[src/rtl/riscv_mem_pkg.sv]
// Shared definitions for the data-memory path: load/store opcodes,
// arbiter FSM states and a store-detect helper.
package riscv_mem_pkg;

  localparam logic [2:0] LB   = 3'b000;
  localparam logic [2:0] LHW  = 3'b001;
  localparam logic [2:0] LW   = 3'b010;
  localparam logic [2:0] SB   = 3'b011;
  localparam logic [2:0] SHW  = 3'b100;
  localparam logic [2:0] SW   = 3'b101;
  localparam logic [2:0] LBU  = 3'b110;
  localparam logic [2:0] LHWU = 3'b111;

  typedef enum logic [1:0] {
    IDLE  = 2'd0,
    ISSUE = 2'd1,
    WAIT  = 2'd2,
    RESP  = 2'd3
  } state_t;

  function automatic logic is_store(input logic [2:0] opcode);
    return (opcode == SB) || (opcode == SHW) || (opcode == SW);
  endfunction

endpackage

[src/rtl/dmem_arb_grant.sv]
// Two-way grant logic, bit 0 = IF, bit 1 = LS. Fixed LS priority by default;
// round-robin when DMEM_ARB_RR_EN is defined.
module dmem_arb_grant (
  input  logic       clk,
  input  logic       rst,
  input  logic [1:0] req,
  input  logic       accept,
  output logic [1:0] gnt
);

`ifdef DMEM_ARB_RR_EN
  // Remembers who won last; reset to IF so LS takes the first contention.
  logic last_ls;

  always_comb begin
    gnt = 2'b00;
    if (accept) begin
      case (req)
        2'b11:   gnt = last_ls ? 2'b01 : 2'b10;
        2'b10:   gnt = 2'b10;
        2'b01:   gnt = 2'b01;
        default: gnt = 2'b00;
      endcase
    end
  end

  always_ff @(posedge clk) begin
    if (rst)
      last_ls <= 1'b0;
    else if (|gnt)
      last_ls <= gnt[1];
  end
`else
  logic unused_rr;
  assign unused_rr = clk ^ rst;

  always_comb begin
    gnt = 2'b00;
    if (accept) begin
      gnt[1] = req[1];
      gnt[0] = req[0] & ~req[1];
    end
  end
`endif

endmodule

[src/rtl/dmem_arbiter.sv]
// Shares one data-memory port between IF (read-only) and LS requesters.
// Arbitration policy selected by DMEM_ARB_RR_EN (round-robin when defined).
module dmem_arbiter
  import riscv_mem_pkg::*;
#(
  parameter int RD_LAT = 3,
  parameter int AW     = 12,
  parameter int DW     = 32
) (
  input  logic          CLK,
  input  logic          RST,
  input  logic          if_req_valid,
  output logic          if_req_ready,
  input  logic [AW-1:0] if_addr,
  output logic          if_rsp_valid,
  output logic [DW-1:0] if_rdata,
  input  logic          ls_req_valid,
  output logic          ls_req_ready,
  input  logic [2:0]    ls_opcode,
  input  logic [AW-1:0] ls_addr,
  input  logic [DW-1:0] ls_wdata,
  output logic          ls_rsp_valid,
  output logic [DW-1:0] ls_rdata,
  output logic          mem_stall,
  output logic [2:0]    mem_opcode,
  output logic [AW-1:0] mem_addr,
  output logic [DW-1:0] mem_wdata,
  input  logic [DW-1:0] mem_rdata
);

  localparam logic [2:0] WAIT_INIT = 3'(RD_LAT - 1);

  state_t     state;
  logic [2:0] wait_cnt;
  logic       owner_ls;
  logic       accept;
  logic [1:0] gnt;

  // Grants are only handed out in IDLE and never while reset is asserted.
  assign accept = (state == IDLE) && !RST;

  dmem_arb_grant u_grant (
    .clk    (CLK),
    .rst    (RST),
    .req    ({ls_req_valid, if_req_valid}),
    .accept (accept),
    .gnt    (gnt)
  );

  assign if_req_ready = gnt[0];
  assign ls_req_ready = gnt[1];

  always_ff @(posedge CLK) begin
    if (RST) begin
      state        <= IDLE;
      wait_cnt     <= 3'd0;
      owner_ls     <= 1'b0;
      mem_stall    <= 1'b1;
      mem_opcode   <= LW;
      mem_addr     <= '0;
      mem_wdata    <= '0;
      if_rsp_valid <= 1'b0;
      ls_rsp_valid <= 1'b0;
      if_rdata     <= '0;
      ls_rdata     <= '0;
    end else begin
      if_rsp_valid <= 1'b0;
      ls_rsp_valid <= 1'b0;
      case (state)
        IDLE: begin
          if (gnt[1]) begin
            owner_ls   <= 1'b1;
            mem_opcode <= ls_opcode;
            mem_addr   <= ls_addr;
            mem_wdata  <= ls_wdata;
            mem_stall  <= 1'b0;
            state      <= ISSUE;
          end else if (gnt[0]) begin
            owner_ls   <= 1'b0;
            mem_opcode <= LW;
            mem_addr   <= if_addr;
            mem_wdata  <= '0;
            mem_stall  <= 1'b0;
            state      <= ISSUE;
          end
        end
        ISSUE: begin
          wait_cnt <= WAIT_INIT;
          state    <= WAIT;
        end
        WAIT: begin
          // Memory data is valid in the cycle the counter reaches zero.
          if (wait_cnt == 3'd0) begin
            mem_stall <= 1'b1;
            state     <= RESP;
            if (owner_ls) begin
              ls_rsp_valid <= 1'b1;
              ls_rdata     <= is_store(mem_opcode) ? '0 : mem_rdata;
            end else begin
              if_rsp_valid <= 1'b1;
              if_rdata     <= mem_rdata;
            end
          end else begin
            wait_cnt <= wait_cnt - 3'd1;
          end
        end
        RESP: begin
          state <= IDLE;
        end
        default: state <= IDLE;
      endcase
    end
  end

endmodule

[config.mk]
export PLATFORM = asap7
export DESIGN_NAME = dmem_arbiter
export DESIGN_NICKNAME = d
export VERILOG_FILES = /design/src/rtl/riscv_mem_pkg.sv /design/src/rtl/dmem_arb_grant.sv /design/src/rtl/dmem_arbiter.sv
export SDC_FILE = /design/constraint.sdc
export NUM_CORES = 1
export LEC_CHECK = 0
export BUFFER_PORTS_ARGS = -buffer_cell BUFx2_ASAP7_75t_R
export CAP_MARGIN = 20
export CORE_ASPECT_RATIO = 0.8
export CORE_MARGIN = 1.5
export CORE_UTILIZATION = 51
export CORNER = TC
export DETAILED_ROUTE_END_ITERATION = 16
export PLACE_DENSITY = 0.89
export RECOVER_POWER = 50
export REMOVE_ABC_BUFFERS = 1
export SYNTH_ARGS = -nofsm -noshare
export SYNTH_HDL_FRONTEND = slang
export SYNTH_SLANG_ARGS = --single-unit
[constraint.sdc]
# times in ps, capacitances in fF
create_clock -name CLK -period 300 [get_ports CLK]
set_input_delay 30 -clock CLK [delete_from_list [all_inputs] [get_ports CLK]]
set_output_delay 30 -clock CLK [all_outputs]
set_load 0.5 [all_outputs]
* After elaboration in Yosys (flattened, before gate mapping) *
Index checks and enable logic that the tools add are counted.

word-level totals
  bits in registers = 120
  input port bits = 95
  output and inout port bits = 116
  logic and storage cells = 63

operators by class
  $add $sub $neg = 1
  equality and inequality tests = 9
  muxes and demuxes = 21
  bitwise operators = 5
  reductions and logical operators = 16

operator list
  operator             count
  $mux 32              3
  $mux 12              2
  $mux 3               3
  $reduce_and 3->1     3
  $mux 2               4
  $pmux 2 s4           1
  $eq 3x3->1 const B   2
  $mux 1               6
  $pmux 3 s2           1
  $reduce_and 2->1     3
  $reduce_bool 2->1    3
  $eq 2x2->1 const B   2
  $ne 2x2->1 const B   2
  $not 1->1            4
  $eq 3x2->1 const B   1
  $logic_not 3->1      1
  $ne 3x3->1 const B   1
  $reduce_or 3->1      1
  $sub 3x1->3 const B  1
  $eq 2x1->1 const B   1
  $logic_not 2->1      1
  $logic_or 1x1->1     2
  $pmux 1 s2           1
  $and 1x1->1          1
  2 further kinds      2

* Logic depth before layout (Yosys ltp) *
  word-level depth = 6
  mapped depth = 8
  gate-level depth less buffers = 5

* Modules after synthesis *
From an unflattened synthesis, not the netlist that was laid out.

unflattened totals
  cell total of the unflattened synthesis = 605
  area total of the unflattened synthesis = 76.997 um2

by module, submodules not included
  module          instances  cells each  area each (um2)  sequential area each (um2)
  dmem_arbiter    1          602         76.749           34.992
  dmem_arb_grant  1          3           0.248            0.000

* Worst setup path after synthesis *
No wires, ideal clock.

  path kind = reg-to-reg
  from = register wait_cnt[0]
  to = register ls_rdata[11]
  arrival = 233.8 ps
  setup slack = 48.2 ps
  cell stages (with the launch flop) = 7
  path buffers = 2
  period minus slack after synthesis = 251.8 ps
  cells stage by stage = DFFHQNx1 -> AND3x1 -> AND4x1 -> BUFx6f -> BUFx3 -> AND4x1 -> OA21x2

on the way
  cells in the longest elaborated chain, start to end = 2

RTL lines
  element                     RTL line             text
  from (decl)                 dmem_arbiter.sv:34   logic [2:0] wait_cnt;
  from (signal assigned)      dmem_arbiter.sv:104  wait_cnt <= wait_cnt - 3'd1;
  $logic_not 3->1             dmem_arbiter.sv:93   if (wait_cnt == 3'd0) begin
  $reduce_and 3->1 (no line)  -
  to (signal assigned)        dmem_arbiter.sv:98   ls_rdata <= is_store(mem_opcode) ? '0 : mem_rdata;
  to (decl)                   dmem_arbiter.sv:23   output logic [DW-1:0] ls_rdata,

Every way passes these cells.
A chain may end at the register's enable or synchronous reset.

* Worst setup path in the final report *
  from = register state[0]
  to = register mem_addr[11]

on the way
  cells in the longest elaborated chain, start to end = 5
  elaborated cells between the ends (all ways) = 6
  classes of those cells = mux (2); reduce/logical (4)

RTL lines
  element                      RTL line                                text
  from (decl)                  dmem_arbiter.sv:33                      state_t state;
  from (signal assigned)       dmem_arbiter.sv:55                      state <= IDLE;
  from (signal assigned)       dmem_arbiter.sv:77                      state <= ISSUE;
  from (signal assigned)       dmem_arbiter.sv:84                      state <= ISSUE;
  $logic_not 2->1 *            dmem_arbiter.sv:40, dmem_arbiter.sv:69
  $logic_and 1x1->1            dmem_arbiter.sv:40                      assign accept = (state == IDLE) && !RST;
  $mux 2                       dmem_arb_grant.sv:39                    if (accept) begin
  $reduce_bool 2->1 (no line)  -
  $reduce_and 2->1 (no line)   -
  to (signal assigned)         dmem_arbiter.sv:74                      mem_addr <= ls_addr;
  to (signal assigned)         dmem_arbiter.sv:81                      mem_addr <= if_addr;
  to (decl)                    dmem_arbiter.sv:26                      output logic [AW-1:0] mem_addr,

Mark *: on every way between the ends. The rest lies on a longest branch, timed or not.

==> flow_results.org <==
** Run status
- The run finished with clean final reports.

** Setup path
- Kind of capture point of the worst setup path :: flop
- Arrival @ worst endpoint :: about 360 ps
- The worst setup path is launched from a flop.
- Along the worst path, the maximum fanout reaches 43.
- The worst register-to-register path has a setup slack of roughly 8.8 ps.
- The critical path in this run is classified as flop to flop.
- For the worst setup path, the data required time is 369 ps.

** GRT
- The via count of the first global-routing pass is 6561.
- Entering global routing, the biggest net connects 76 pins.
- For this run, global-route usage on M3 was measured as 0.2117.
- For this run, the total global-route usage over all layers was measured as 0.1103.
- Overflow left after global routing :: 0
- In the global route stage, M4 resource usage came out at 0.06660.
- The global routing stage identified its most utilized layer as M2.
- GR Layer Usage M2 :: 0.2269
- Wire length of the first global-routing pass :: about 3.3 mm

** Pwr
- For this design the total switching power over the nets is between 300 and 400 uW.
- The share of total power dissipated in the clock network is 0.338.
- The share of total power dissipated in sequential elements is 0.411.
- Comb power frac :: 0.251
- IR Drop Worst-Case VDD :: 6.184 mV
- Power Internal :: 1094 uW
- Summed over all cells, the static leakage comes to 0.1035 uW.
- Of the total power, the share spent switching nets is 0.2549.
- PD cells :: 13940 mW/mm^2

** STA
- For the pin with the worst max-slew slack, the measured transition is 133.4 ps.
- The clock arrives with 4.305 ps of skew.
- Across all setup checks in the final design, the least slack found is 8.752 ps.
- Based on the critical path, the design can be clocked at up to 3.434 GHz.
- Total Negative Setup Slacks :: 0 ps
- Setup repair after global routing left no endpoint under its margin.
- Dividing the final minimum period by the clock period gives 0.9708.
- Number of hold-slack violations in the final timing report :: 0
- Final setup violation count :: 0
- Min cycle time layout :: 291.2 ps
- The count of pins over their slew limit came to 0.
- Worst rel slew slack :: 0.5830

** Placed design
- Worst setup slack after placement :: 22.09 ps
- Count of placed standard cells including taps :: around 850
- In this run the cell area measured after placement is 90.44 um^2.
- Port buffering added between 200 and 250 buffers.
- Detailed placement finished with a half-perimeter wire length of 1.346 mm.
- Routability-driven placement finished with a final weighted congestion of 0.5805.

** Clock network
- Number of buffers created by CTS :: 17
- The clock passes through at most 2 buffers.
- Cell at the root of the clock tree :: BUFx4_ASAP7_75t_R
- Clock tree from TritonCTS :: built
- Clock transition time at the flip-flop clock pins of the worst setup and hold paths :: between 10 and 15 ps
- Number of H-tree levels :: 4
- Counting every sink on the clock net gives 120.
- For the worst-skew pair, the clock arrives at the later sink with an insertion delay of 81 ps.

** Cells and area
- Share of layout cells above drive strength 1 :: 0.5716
- Area of all placed cells without fillers :: 105.3 um^2
- In the final layout, the multi-input gates occupy 30.92 um^2.
- The number of antenna diodes in the final layout is 0.
- Number of standard cells in the layout, taps in and fillers out :: 1014
- Count of nets after finishing :: 1020
- Synthesis-to-finish area growth :: 39.39%
- Area taken by flip-flops and latches :: 35.02 um^2
- Core occupancy in the finished layout :: 0.7378
- Counting the fill cells in the layout gives 575.

** Synth
- DFFHQNx1_ASAP7_75t_R takes more of the synthesized area than any other cell.
- The commonest cells after synthesis are INVx1_ASAP7_75t_R, DFFHQNx1_ASAP7_75t_R, OA21x2_ASAP7_75t_R.
- After synthesis, the cell types taking the most area are DFFHQNx1_ASAP7_75t_R, OA21x2_ASAP7_75t_R, INVx1_ASAP7_75t_R.
- The share of the Yosys chip area taken by registers is 0.4632.
- Netlist area before placement :: 75.54 um^2
- In the post-synthesis netlist, the cell with the most instances is INVx1_ASAP7_75t_R.
- Synth Flop Type :: DFFHQNx1_ASAP7_75t_R
- Averaged over all synthesized cells, the footprint is 0.1267 um^2.
- FFs w/ async S/R, synth :: 0
- Post-synth cell types :: 24
- Gate Count Post-Synth :: roughly 600
- Of the post-synthesis cell area, the dominant cell type holds 0.4632.
- The synthesized design contains 120 register bits.
- For this run, the number of Yosys warnings is 1.

** Route
- Dividing the detail-routed wire length by the instance count gives around 2.1 um.
- In the routed design, unresolved DRC markers number 0.
- Antenna Violating Nets Remaining :: 0
- Vias after detailed routing :: 6751
- For this block, the initial DRC count from the detailed router was 182.
- DRT Wirelength :: 2.127 mm
- For this run, the detailed router's first-pass iteration total came to 4.
- Dividing the detail-routed via count by the number of cells gives 6.658.

** Flow run
- Max-cap violation count :: 0

** Floorplanning
- The core region is 142.7 um^2.
- The die is 13.89 um tall.
- Die area :: 230.6 um^2
- Die span in x :: 16.61 um
- Num rows :: 39
- Starting density of the core :: 0.5293
- 211 I/O pins were placed.

** Worst hold path
- Tightest Hold Check Type :: primary input to flop
==> power by group through the flow <==
stage / Sequential, uW / Combinational, uW / Clock [uW]
after floorplan: 613 / 213 / 0
after detailed placement: 618 / 313 / 0
after global routing: 605 / 386 / 515
after global placement: 617 / 308 / 0
after CTS: 603 / 360 / 497
final: 603 / 369 / 496
==> state kept, by name, indices dropped and copies added (netlist names) <==
signal / count
wait_cnt: 3
if_rdata: 32
state: 2
ls_rdata: 32
owner_ls: 1
ls_rsp_valid: 1
mem_stall: 1
mem_wdata: 32
mem_opcode: 3
if_rsp_valid: 1
mem_addr: 12
==> final cells by class <==
type | count | share of cell area
inverters | 124 | 0.05206
multi-input cells | 305 | 0.2937
clock buffers | 30 | 0.04639
well taps | 78 | 0.02160
flip-flops and latches | 120 | 0.3326
repair buffers | 357 | 0.2537
==> through the flow <==
stage	hold WS [ps]	total power [uW]
floorplan	25.69	826.7
global placement	57.99	924.6
detailed placement	58.60	930.9
CTS	1.267	1460
global route	0.01384	1507
finish	3.609	1468
==> metal layers <==
metal / up-vias / wire [um]
M1: 2582 / -
M3: 610 / 950
M6: 0 / 0
M4: 103 / 340
M5: 0 / 92
M7: - / 0
M2: 3456 / 744
==> final timing paths <==
check                       end    startpoint  cells after the start
setup reg to reg   mem_addr[11]      state[0]                      7
hold reg to reg        owner_ls      owner_ls                      1
setup / recovery   mem_addr[11]      state[0]                      7
hold / removal    mem_wdata[19]  ls_wdata[19]                      4
==> cells by family after synthesis <==
group | Yosys count | synth area share
buf+inv | 171 | 0.1274
simple gates | 162 | 0.1955
compound gates | 142 | 0.2117
flops | 120 | 0.4632
xor+xnor | 1 | 0.002123
==> placed cells by master, fill, tap and decap left out <==
master | Yosys | final
XOR2x2_ASAP7_75t_R | 1 | 1
INVx1_ASAP7_75t_R | 121 | 120
AND2x2_ASAP7_75t_R | 50 | 50
NOR2x1_ASAP7_75t_R | 34 | 34
DFFHQNx2_ASAP7_75t_R | 0 | 2
AOI21x1_ASAP7_75t_R | 1 | 1
BUFx10_ASAP7_75t_R | 0 | 18
BUFx4f_ASAP7_75t_R | 1 | 7
OA21x2_ASAP7_75t_R | 58 | 58
NAND2x1_ASAP7_75t_R | 36 | 36
AO21x1_ASAP7_75t_R | 12 | 12
AND4x1_ASAP7_75t_R | 34 | 34
OR5x1_ASAP7_75t_R | 1 | 1
BUFx2_ASAP7_75t_R | 27 | 343
BUFx4_ASAP7_75t_R | 0 | 2
OR3x1_ASAP7_75t_R | 1 | 1
BUFx6f_ASAP7_75t_R | 7 | 4
AO221x1_ASAP7_75t_R | 2 | 2
BUFx12f_ASAP7_75t_R | 0 | 1
OA211x2_ASAP7_75t_R | 33 | 33
DFFHQNx1_ASAP7_75t_R | 120 | 118
AND3x1_ASAP7_75t_R | 2 | 2
AOI211x1_ASAP7_75t_R | 1 | 1
OR4x1_ASAP7_75t_R | 3 | 3
AO22x1_ASAP7_75t_R | 35 | 35
AND5x1_ASAP7_75t_R | 1 | 1
INVx2_ASAP7_75t_R | 3 | 4
BUFx3_ASAP7_75t_R | 12 | 12
==> worst max-delay path, cell delays in order, from the launching register on <==
cell and delay [ps]:
DFFHQNx2_ASAP7_75t_R 62, BUFx2_ASAP7_75t_R 35, OA211x2_ASAP7_75t_R 46, NAND2x1_ASAP7_75t_R 29, BUFx6f_ASAP7_75t_R 39, AO21x1_ASAP7_75t_R 25, OA21x2_ASAP7_75t_R 22, BUFx2_ASAP7_75t_R 17
==> repair_timing <==
item | in CTS | in global routing
endpoints found under the hold margin | 116 | 0
hold buffers | 126 | 0
setup buffers | 3 | 3
pin swaps | 1 | 1
gates resized for setup | 5 | 0
setup endpoints to repair | 1 | 1
gates cloned | 0 | 1
Note: power is estimated with default switching activity, not from simulation.
